**config.mk**
```make
export PLATFORM = ihp-sg13g2
export DESIGN_NAME = uart_tx_arbiter
export DESIGN_NICKNAME = d
export VERILOG_FILES = /design/src/rtl/uart_pkg.sv /design/src/rtl/uart_tx_arbiter_rr_pick.sv /design/src/rtl/uart_tx_arbiter.sv
export SDC_FILE = /design/constraint.sdc
export NUM_CORES = 1
export LEC_CHECK = 0
export BUFFER_PORTS_ARGS = -buffer_cell sg13g2_buf_2
export CAP_MARGIN = 30
export CORE_UTILIZATION = 25
export CTS_CLUSTER_SIZE = 4
export DETAILED_ROUTE_END_ITERATION = 10
export PLACE_DENSITY_LB_ADDON = 0.08
export SLEW_MARGIN = 10
export SYNTH_ARGS = -nofsm -noshare
export SYNTH_HDL_FRONTEND = slang
export SYNTH_SLANG_ARGS = --single-unit
```
**constraint.sdc**
```tcl
create_clock -name clk -period 1.5 [get_ports clk]
set_clock_uncertainty 0.05 [all_clocks]
set_input_delay 0.3 -clock clk [delete_from_list [all_inputs] [get_ports clk]]
set_output_delay 0.3 -clock clk [all_outputs]
set_load 0.01 [all_outputs]
```
**src/rtl/uart_pkg.sv**
```systemverilog
// Shared constants for the UART transmit path: FSM encoding, frame shape and
// small helpers used by the transmit arbiter.
package uart_pkg;

    localparam logic [1:0] IDLE      = 2'd0;
    localparam logic [1:0] START     = 2'd1;
    localparam logic [1:0] WAIT_DONE = 2'd2;

    localparam int DATA_BITS  = 8;
    localparam int FRAME_BITS = 10;
    localparam int CLK_FREQ   = 50_000_000;
    localparam int MAX_REQ    = 8;

    typedef logic [1:0]           state_t;
    typedef logic [DATA_BITS-1:0] byte_t;

    // One-hot of an index for up to MAX_REQ requesters; callers truncate.
    function automatic logic [MAX_REQ-1:0] onehot8(input logic [2:0] idx);
        return MAX_REQ'(1) << idx;
    endfunction

    // Clock cycles one full frame occupies at a given baud rate.
    function automatic int frame_cycles(input int baud);
        return (CLK_FREQ / baud) * FRAME_BITS;
    endfunction

endpackage

```
**src/rtl/uart_tx_arbiter_rr_pick.sv**
```systemverilog
// Combinational round-robin picker: finds the first set request after the
// last-served index, wrapping modulo NUM_REQ.
module rr_pick #(
    parameter  int NUM_REQ = 4,
    localparam int IDX_W   = $clog2(NUM_REQ)
) (
    input  logic [NUM_REQ-1:0] req,
    input  logic [IDX_W-1:0]   last,
    output logic [IDX_W-1:0]   winner,
    output logic               valid
);

    localparam int SUM_W = IDX_W + 1;

    logic [IDX_W-1:0]   cand_idx [NUM_REQ];
    logic [NUM_REQ-1:0] cand_hit;

    // Candidate gi is the requester gi+1 positions after last; the sum stays
    // below 2*NUM_REQ, so one conditional subtract wraps it.
    for (genvar gi = 0; gi < NUM_REQ; gi++) begin : g_cand
        logic [SUM_W-1:0] sum;
        assign sum           = {1'b0, last} + SUM_W'(gi + 1);
        assign cand_idx[gi]  = (sum >= SUM_W'(NUM_REQ)) ? IDX_W'(sum - SUM_W'(NUM_REQ))
                                                         : sum[IDX_W-1:0];
        assign cand_hit[gi]  = req[cand_idx[gi]];
    end

    always_comb begin
        winner = '0;
        valid  = 1'b0;
        for (int k = NUM_REQ - 1; k >= 0; k--) begin
            if (cand_hit[k]) begin
                winner = cand_idx[k];
                valid  = 1'b1;
            end
        end
    end

endmodule

```
**src/rtl/uart_tx_arbiter.sv**
```systemverilog
// Round-robin arbiter sharing one UART byte transmitter among NUM_REQ
// requesters, with a watchdog that aborts transfers whose done never arrives.
module uart_tx_arbiter
    import uart_pkg::*;
#(
    parameter  int NUM_REQ     = 4,
    parameter  int TIMEOUT_CYC = 65536,
    localparam int IDX_W       = $clog2(NUM_REQ)
) (
    input  logic                   clk,
    input  logic                   rst,
    input  logic                   en,
    input  logic [NUM_REQ-1:0]     req,
    input  logic [8*NUM_REQ-1:0]   req_data,
    output logic [NUM_REQ-1:0]     grant,
    output logic [NUM_REQ-1:0]     ack,
    output logic                   err,
    output logic [IDX_W-1:0]       err_id,
    output logic                   tx_start,
    output logic [7:0]             tx_data,
    input  logic                   tx_busy,
    input  logic                   tx_done
);

    localparam int WD_W = $clog2(TIMEOUT_CYC);

    state_t               state_reg;
    logic [NUM_REQ-1:0]   grant_reg;
    logic [NUM_REQ-1:0]   ack_reg;
    logic                 err_reg;
    logic [IDX_W-1:0]     err_id_reg;
    logic                 tx_start_reg;
    byte_t                tx_data_reg;
    logic [IDX_W-1:0]     idx_reg;
    logic [IDX_W-1:0]     last_reg;
    logic [WD_W-1:0]      wd_reg;

    byte_t                req_byte [NUM_REQ];
    logic [IDX_W-1:0]     pick_idx;
    logic                 pick_valid;
    logic                 wd_expired;

    for (genvar gi = 0; gi < NUM_REQ; gi++) begin : g_lane
        assign req_byte[gi] = req_data[DATA_BITS*gi +: DATA_BITS];
    end

    rr_pick #(
        .NUM_REQ (NUM_REQ)
    ) u_pick (
        .req    (req),
        .last   (last_reg),
        .winner (pick_idx),
        .valid  (pick_valid)
    );

    assign wd_expired = (wd_reg == WD_W'(TIMEOUT_CYC - 1));

    always_ff @(posedge clk) begin
        if (rst) begin
            state_reg    <= IDLE;
            grant_reg    <= '0;
            ack_reg      <= '0;
            err_reg      <= 1'b0;
            err_id_reg   <= '0;
            tx_start_reg <= 1'b0;
            tx_data_reg  <= '0;
            idx_reg      <= '0;
            last_reg     <= IDX_W'(NUM_REQ - 1);
            wd_reg       <= '0;
        end else begin
            // Pulsed outputs default low; each state raises them for one cycle.
            tx_start_reg <= 1'b0;
            ack_reg      <= '0;
            err_reg      <= 1'b0;
            case (state_reg)
                IDLE: begin
                    if (en && !tx_busy && pick_valid) begin
                        grant_reg    <= NUM_REQ'(onehot8(3'(pick_idx)));
                        tx_data_reg  <= req_byte[pick_idx];
                        tx_start_reg <= 1'b1;
                        idx_reg      <= pick_idx;
                        state_reg    <= START;
                    end
                end
                START: begin
                    wd_reg    <= '0;
                    state_reg <= WAIT_DONE;
                end
                WAIT_DONE: begin
                    wd_reg <= wd_reg + 1'b1;
                    // A done arriving on the expiry cycle still counts as success.
                    if (tx_done) begin
                        ack_reg   <= NUM_REQ'(onehot8(3'(idx_reg)));
                        grant_reg <= '0;
                        last_reg  <= idx_reg;
                        state_reg <= IDLE;
                    end else if (wd_expired) begin
                        err_reg    <= 1'b1;
                        err_id_reg <= idx_reg;
                        grant_reg  <= '0;
                        last_reg   <= idx_reg;
                        state_reg  <= IDLE;
                    end
                end
                default: begin
                    grant_reg <= '0;
                    state_reg <= IDLE;
                end
            endcase
        end
    end

    assign grant    = grant_reg;
    assign ack      = ack_reg;
    assign err      = err_reg;
    assign err_id   = err_id_reg;
    assign tx_start = tx_start_reg;
    assign tx_data  = tx_data_reg;

endmodule

```
==> metrics.txt, run 1 <==
status=finished clean; Seq/Total Area, Yosys=0.452; Area Overhead vs Synth=25.2%; Post-Synthesis Cells=300; Vias=2216; RePlAce Congestion=0.518; leak pwr=766 nW; Final period util=0.898; launch point of the worst reg-to-reg path=wd_reg[1]; IO Pins=61; clock tree sinks=42; Die Area=28900 µm²; HP Start=tx_done; DRC Markers=0; Port Buf Inserts=60; CTS resizes=0; Post-DRT Antenna Nets=0; Fin Setup TNS=0 ns; #FFs+latches synth=42; Final min period=1.35 ns; CP endpoint kind=flip-flop; vias per inst=5.11; worst path required time=1.57 ns; later-pin clock latency in the skew report=0.23 ns; RSZ-0062 raised after global routing=false; GRT overflow=0; synth unique cells=31; die width=170 µm; first-pass GRT wire length=15100 µm; Final Hold Viols=0; commonest non-fill, non-tap cell in the layout=buf_2; Iter 0 DRT Violations=79; Slew headroom=0.820; Metal3 wire length=4120 µm; synth warn=1; cell taking the most area after synthesis=dfrbpq_1; fmax=0.743 GHz; largest net degree at the start of global routing=9; synthesized area=4550 µm²; Critical Path Source=wd_reg[1]; most frequent cells in the layout=buf_2, inv_1, dfrbpq_1, tiehi, o21ai_1; initial antenna violation count=0; startpoint class of the critical path=flip-flop; Fill cells=1234; First-pass DRT Iterations=4; register area=2060 µm²; pwr/cell area=417 nW/µm²; Die Y=170 µm; Worst R2R End=last_reg[1]; WL/cell=21.6 µm; Avg Inst Size Synth=15.2 µm²; CP arrival=1.41 ns; Final Slew Violations=0; Crit Path Max Fanout=6; CTS max path bufs=2; Tap Cells=0; max-fanout violation count=0; Reg clk slew, reported paths=0.05 ns; ant diodes=0; HPWL after DPL=7490 µm; area occupied by multi-input gates=2120 µm²; CORE AREA=17800 µm²; final WL=9390 µm; R2R depth=5; Total GRT Usage=0.0464; CTS Root Cell=buf_4; Crit Path Class=reg -> reg; worst reg2reg setup slack=0.15 ns; # setup viols final=0; max FFs per register=16; Worst Setup EP=last_reg[1]; slew of the pin with the lowest slew margin=0.452 ns; CTS Hold Bufs=0; Metal4 WL=84 µm; worst hold path type=in -> reg; Metal2 Wirelength=5190 µm; share of post-route cells with drive strength above 1=0.184; postcts setup bufs=0; top cell type's share of synthesized area=0.452; row count=35; Starting Density=0.256; max_cap viols=0; Layout Utilization=0.320; nets@finish=471; top post-synthesis cells by area=dfrbpq_1, mux2_1, o21ai_1, inv_1, nand2_1; Max VDD drop=0.00325 V; CTS buffer count=9; H-tree depth=3; CTS tree=built; number of global-route vias before repair=2435
## layer usage
layer,part of all wire,track usage
Metal2,0.55,0.115
Metal3,0.44,0.0751
Metal4,0.0089,0
Metal5,0,0
## through the flow
step	area [µm²]	setup WS (ns)	total power [mW]	cells	hold slack (ns)
after floorplan	4850	0.200	1.76	341	0.235
after global placement	5530	0.0707	1.89	419	0.249
after detailed placement	5530	0.0417	1.89	419	0.247
after CTS	5700	0.131	2.41	434	0.166
after global routing	5700	0.0135	2.49	434	0.172
final	5700	0.154	2.37	434	0.182
## worst min path at each step
| stage | end | slack [ns] | depth (start not counted) |
|---|---|---|---|
| after floorplan | wd_reg[13] | 0.24 | 2 |
| after global placement | err_id[0] | 0.25 | 2 |
| after detailed placement | err_id[1] | 0.25 | 2 |
| after CTS | err | 0.17 | 2 |
| after global routing | err | 0.17 | 2 |
| final | err | 0.18 | 2 |
## worst max-delay path: stages (launching register included)
cell      delay, ns
dfrbpq_1       0.23
and3_2         0.19
nand4_1        0.23
o21ai_1        0.25
mux2_1         0.21
nand2b_1       0.08
## logic make-up (layout without fill, tap and decap cells)
kind of cell,after synthesis,in the layout,share of synthesized area
buf+inv,56,149,0.0810
other cells,1,42,0.00160
simple gates,120,120,0.248
flops,42,42,0.452
xor+xnor,1,1,0.00319
compound gates,60,60,0.134
mux,20,20,0.0798
## final cells by class
cell class | instances | share of cell area
multi-input combinational | 201 | 0.371
sequential | 42 | 0.361
timing repair buffer | 92 | 0.145
tie | 42 | 0.0535
inverter | 42 | 0.0401
clock buffer | 9 | 0.0229
clock inverter | 6 | 0.00573
## cell usage after synthesis
master,number
nor3_2,1
a221oi_1,9
nor4_2,2
and3_1,4
o21ai_1,28
nand3b_1,4
nor4_1,4
buf_8,2
a22oi_1,3
inv_1,42
or4_1,2
and2_1,6
nor3_1,4
or3_1,1
mux2_1,20
nand4_1,9
nand2b_1,11
buf_2,3
buf_1,9
xnor2_1,1
tiehi,1
or2_1,6
nand3_1,16
dfrbpq_1,42
a21o_1,3
and3_2,2
nor2_1,17
and4_1,2
a21oi_1,17
nor2b_1,3
nand2_1,26
## power breakdown
| part | internal (mW) | total [mW] | switching (mW) |
|---|---|---|---|
| sequential | 1.55 | 1.57 | 0.0180 |
| combinational | 0.139 | 0.290 | 0.150 |
| clock | 0.233 | 0.514 | 0.281 |
No activity file was read; power rests on OpenSTA's default activity.
==> run 2, diff against run 1 <==
--- a/config.mk
+++ b/config.mk
@@ -7,7 +7,7 @@
 export LEC_CHECK = 0
 export BUFFER_PORTS_ARGS = -buffer_cell sg13g2_buf_2
 export CAP_MARGIN = 30
-export CORE_UTILIZATION = 25
+export CORE_UTILIZATION = 50
 export CTS_CLUSTER_SIZE = 4
 export DETAILED_ROUTE_END_ITERATION = 10
 export PLACE_DENSITY_LB_ADDON = 0.08
==> constraint.sdc (replaced) <==
create_clock -name clk -period 1.5 [get_ports clk]
set_clock_uncertainty 0.05 [all_clocks]
set_input_delay 0.15 -clock clk [delete_from_list [all_inputs] [get_ports clk]]
set_output_delay 0.15 -clock clk [all_outputs]
set_load 0.01 [all_outputs]
==> run 2 against run 1 <==
  * Non-clock buffer count decreased by 9
  * Largest power group unchanged
  * Total power down 1.8%
  * Utilization grew 33 points
  * Die area fell by 41%
==> metrics.txt, run 2 (synthesis results as in run 1) <==
Reg clk slew, reported paths=0.04 ns; CP arrival=1.42 ns; die width=130 µm; Fin Setup TNS=0 ns; HPWL after DPL=6660 µm; pwr/cell area=418 nW/µm²; CTS tree=built; Metal4 WL=64 µm; most used cell, CP=a221oi_1; worst path required time=1.53 ns; CP Cell Sequence=nand2b_1, o21ai_1, a221oi_1, buf_2, buf_1, mux2_1, a221oi_1; Metal3 usage=0.105; Total GRT Usage=0.0697; initial antenna violation count=0; largest net degree at the start of global routing=9; worst hold path type=in -> reg; clock tree sinks=42; max FFs per register=16; number of global-route vias before repair=2262; Final min period=1.39 ns; Area Overhead vs Synth=22.8%; GRT Metal2 Usage=0.183; max_cap viols=0; most frequent cells in the layout=buf_2, inv_1, dfrbpq_1, tiehi, o21ai_1; Starting Density=0.528; Metal2 Wirelength=4600 µm; fmax=0.721 GHz; # setup viols final=0; CTS resizes=0; Iter 0 DRT Violations=180; Max VDD drop=0.00692 V; Final Instance Count excl. Fillers=425; Final Cell Area=5580 µm²; nets@finish=462; WL/cell=19.6 µm; GRT busiest layer=Metal2; CTS Root Cell=buf_4; RSZ-0062 raised after global routing=false; CORE AREA=8620 µm²; max-fanout violation count=0; Crit Path Max Fanout=8; postcts setup bufs=0; Final Hold Viols=0; kind of cell adding the most delay to the critical path=compound AO/OA/AOI/OAI gates; Vias=2259; first-pass GRT wire length=13700 µm; Final Slew Violations=0; CTS max path bufs=2; First-pass DRT Iterations=4; final WL=8320 µm; Tap Cells=0; placed cell area=5420 µm²; startpoint class of the critical path=flip-flop; GRT overflow=0; H-tree depth=3; Fill cells=455; leak pwr=211 nW; Port Buf Inserts=60; row count=24; placed cells=410; share of post-route cells with drive strength above 1=0.179; Die Area=17000 µm²; IO Pins=61; status=finished clean; Die Y=130 µm; CP endpoint kind=flip-flop; Slew headroom=0.834; Crit Path Class=reg -> reg; Post-DRT Antenna Nets=0; Largest stage delay, worst path=0.20 ns; Worst path slowest cell=dfrbpq_1; CTS Hold Bufs=0; Metal3 wire length=3650 µm; critical path buffer and inverter count=2; ant diodes=0; DRC Markers=0; Final period util=0.924; RePlAce Congestion=0.530; commonest non-fill, non-tap cell in the layout=buf_2; GRT Metal4 Usage=0; vias per inst=5.32; slew of the pin with the lowest slew margin=0.415 ns; later-pin clock latency in the skew report=0.23 ns; CTS buffer count=9
[run 2: cell types whose count changed in the layout (fill, tap and decap cells not counted), sizes merged]
cell | previous run | this run
buf | 101 | 92
[run 2: area by class of cell]
cell class | count | area (µm²) | area share
clock buffer | 9 | 131 | 0.0234
multi-input combinational | 201 | 2120 | 0.379
clock inverter | 6 | 32.7 | 0.00585
sequential | 42 | 2060 | 0.368
timing repair buffer | 83 | 715 | 0.128
tie | 42 | 305 | 0.0546
inverter | 42 | 229 | 0.0409
[run 2: power breakdown]
group / switching, mW / total (mW) / internal [mW]
clock network: 0.252 / 0.484 / 0.232
registers: 0.0227 / 1.58 / 1.55
logic: 0.141 / 0.271 / 0.130
[run 2: worst paths after layout]
kind | startpoint | end | slack (ns) | cells past startpoint
hold reg to reg | err_id[1] | err_id[1] | 0.25 | 2
hold / removal | tx_done | err | 0.03 | 2
setup / recovery | last_reg[0] | tx_data[5] | 0.11 | 7
setup reg to reg | last_reg[0] | tx_data[5] | 0.11 | 7
[run 2: metrics by stage]
| stage | utilization | total power, mW | hold WS (ns) | worst slack (ns) |
|---|---|---|---|---|
| CTS | 0.648 | 2.35 | 0.0202 | 0.0931 |
| detailed placement | 0.629 | 1.87 | 0.245 | 0.0888 |
| global route | 0.648 | 2.43 | 0.0115 | 0.0143 |
| finish | 0.648 | 2.33 | 0.0344 | 0.113 |
| global placement | 0.629 | 1.86 | 0.241 | 0.127 |
| floorplan | - | 1.76 | 0.161 | 0.283 |
[run 2: worst reg2reg max path: stages, from the launching register on]
cell,delay (ns)
dfrbpq_1,0.20
nand2b_1,0.09
o21ai_1,0.05
a221oi_1,0.19
buf_2,0.19
buf_1,0.13
mux2_1,0.18
a221oi_1,0.16
[run 2: routing by layer]
layer / vias to the layer above / share of wire
Metal1: 1268 / -
Metal2: 970 / 0.55
Metal3: 21 / 0.44
Metal4: 0 / 0.0077
Metal5: - / 0
==> run 3, diff against run 2 <==
--- a/config.mk
+++ b/config.mk
@@ -11,6 +11,7 @@
 export CTS_CLUSTER_SIZE = 4
 export DETAILED_ROUTE_END_ITERATION = 10
 export PLACE_DENSITY_LB_ADDON = 0.08
+export REMOVE_ABC_BUFFERS = 1
 export SLEW_MARGIN = 10
 export SYNTH_ARGS = -nofsm -noshare
 export SYNTH_HDL_FRONTEND = slang
==> run 3 against run 2 <==
  * Hold slack improved by 0.0032 ns
  * Via count fell by 0.66%
  * Utilization rose by 0.27 points
  * First-iteration DRC count fell by 31%
  * Global-route usage grew 0.082 points
  * Largest power group unchanged
  * Clock power up 2%
  * Flip-flop and latch count unchanged
  * Routed wire length rose by 3.1%
  * Fmax is 3.1% higher
  * Total power grew 0.55%
  * Sequential power about the same
==> metrics.txt, run 3 (synthesis results as in run 1) <==
H-tree depth=3; CTS Root Cell=buf_4; IO Pins=61; Final Cell Area=5610 µm²; Area Overhead vs Synth=23.3%; placed cell area=5440 µm²; Fill cells=465; CORE AREA=8620 µm²; WL/cell=20.0 µm; slew of the pin with the lowest slew margin=0.403 ns; largest net degree at the start of global routing=9; CTS Hold Bufs=0; Layout Utilization=0.650; Final Hold Viols=0; max_cap viols=0; Total GRT Usage=0.0705; kind of cell adding the most delay to the critical path=simple AND/OR/NAND/NOR gates; Iter 0 DRT Violations=124; Post-DRT Antenna Nets=0; Tap Cells=0; DRC Markers=0; CTS max path bufs=2; total power draw=2.34 mW; CP Cell Sequence=and3_2, buf_1, nand4_1, nor4_1, o21ai_1, a21oi_1; final WL=8570 µm; max FFs per register=16; initial antenna violation count=0; Reg power frac=0.670; number of global-route vias before repair=2323; Die Y=130 µm; # setup viols final=0; postcts setup bufs=0; Vias=2244; cell-internal power=1.92 mW; CP arrival=1.39 ns; most frequent cells in the layout=buf_2, inv_1, dfrbpq_1, tiehi, o21ai_1; placed cells=412; later-pin clock latency in the skew report=0.23 ns; pwr/cell area=418 nW/µm²; Die Area=17000 µm²; HPWL after DPL=6820 µm; Final period util=0.897; CP endpoint kind=flip-flop; Final min period=1.34 ns; nets@finish=465; post-route setup slack=0.155 ns; First-pass DRT Iterations=4; final hold slack=0.0377 ns; clock network power share=0.210; GRT overflow=0; Sw Ratio=0.182; max-fanout violation count=0; share of post-route cells with drive strength above 1=0.180; Worst path slowest cell=nand4_1; commonest non-fill, non-tap cell in the layout=buf_2; Crit Path Class=reg -> reg; CTS tree=built; vias per inst=5.24; pre-CTS WS=0.0851 ns; Slew headroom=0.839; status=finished clean; critical path buffer and inverter count=1; Port Buf Inserts=60; row count=24; Largest stage delay, worst path=0.26 ns; Max VDD drop=0.00500 V; first-pass GRT wire length=13800 µm; Psw=0.427 mW; die width=130 µm; ant diodes=0; worst hold path type=in -> reg; leak pwr=209 nW; Crit Path Max Fanout=8; RePlAce Congestion=0.536; RSZ-0062 raised after global routing=false; CTS buffer count=9; clock tree sinks=42; startpoint class of the critical path=flip-flop; fmax=0.744 GHz; Final Slew Violations=0; Starting Density=0.528; worst path required time=1.55 ns; Reg clk slew, reported paths=0.05 ns; logic gate share of total power=0.120; CTS resizes=0; Final Instance Count excl. Fillers=428; Fin Setup TNS=0 ns
run 3: metal layers:
layer / routed length (µm) / share of wire / track usage
Metal2: 4630 / 0.54 / 0.181
Metal3: 3720 / 0.43 / 0.108
Metal4: 223 / 0.026 / 0.00356
Metal5: 0 / 0 / 0
run 3: path summary, 6_finish.rpt:
| check | cells past startpoint | endpoint | from | slack (ns) |
|---|---|---|---|---|
| setup / recovery | 6 | wd_reg[10] | wd_reg[1] | 0.16 |
| hold / removal | 2 | err | tx_done | 0.04 |
| setup reg to reg | 6 | wd_reg[10] | wd_reg[1] | 0.16 |
| hold reg to reg | 2 | err_id[1] | err_id[1] | 0.25 |
run 3: layout make-up:
cell class                      instances  area [µm²]  area share
Multi-Input combinational cell        201        2120       0.377
Sequential cell                        42        2060       0.367
Timing Repair Buffer                   86         738       0.132
Tie cell                               42         305      0.0544
Inverter                               42         229      0.0408
Clock buffer                            9         131      0.0233
Clock inverter                          6        32.7     0.00582
run 3: worst register-to-register path, delay by kind of cell (launching register included):
kind / cells / stage delay (ns)
AOI/OAI and AO/OA: 2 / 0.16
buffers and inverters: 1 / 0.13
and+or+nand+nor: 3 / 0.64
DFF: 1 / 0.23
run 3: power groups by stage:
stage          clock network (mW)  registers (mW)  logic (mW)
2_1_floorplan                   0            1.60       0.152
3_3_place_gp                    0            1.59       0.273
3_5_place_dp                    0            1.59       0.279
4_1_cts                     0.509            1.57       0.280
5_1_grt                     0.557            1.57       0.314
6_report                    0.493            1.57       0.281
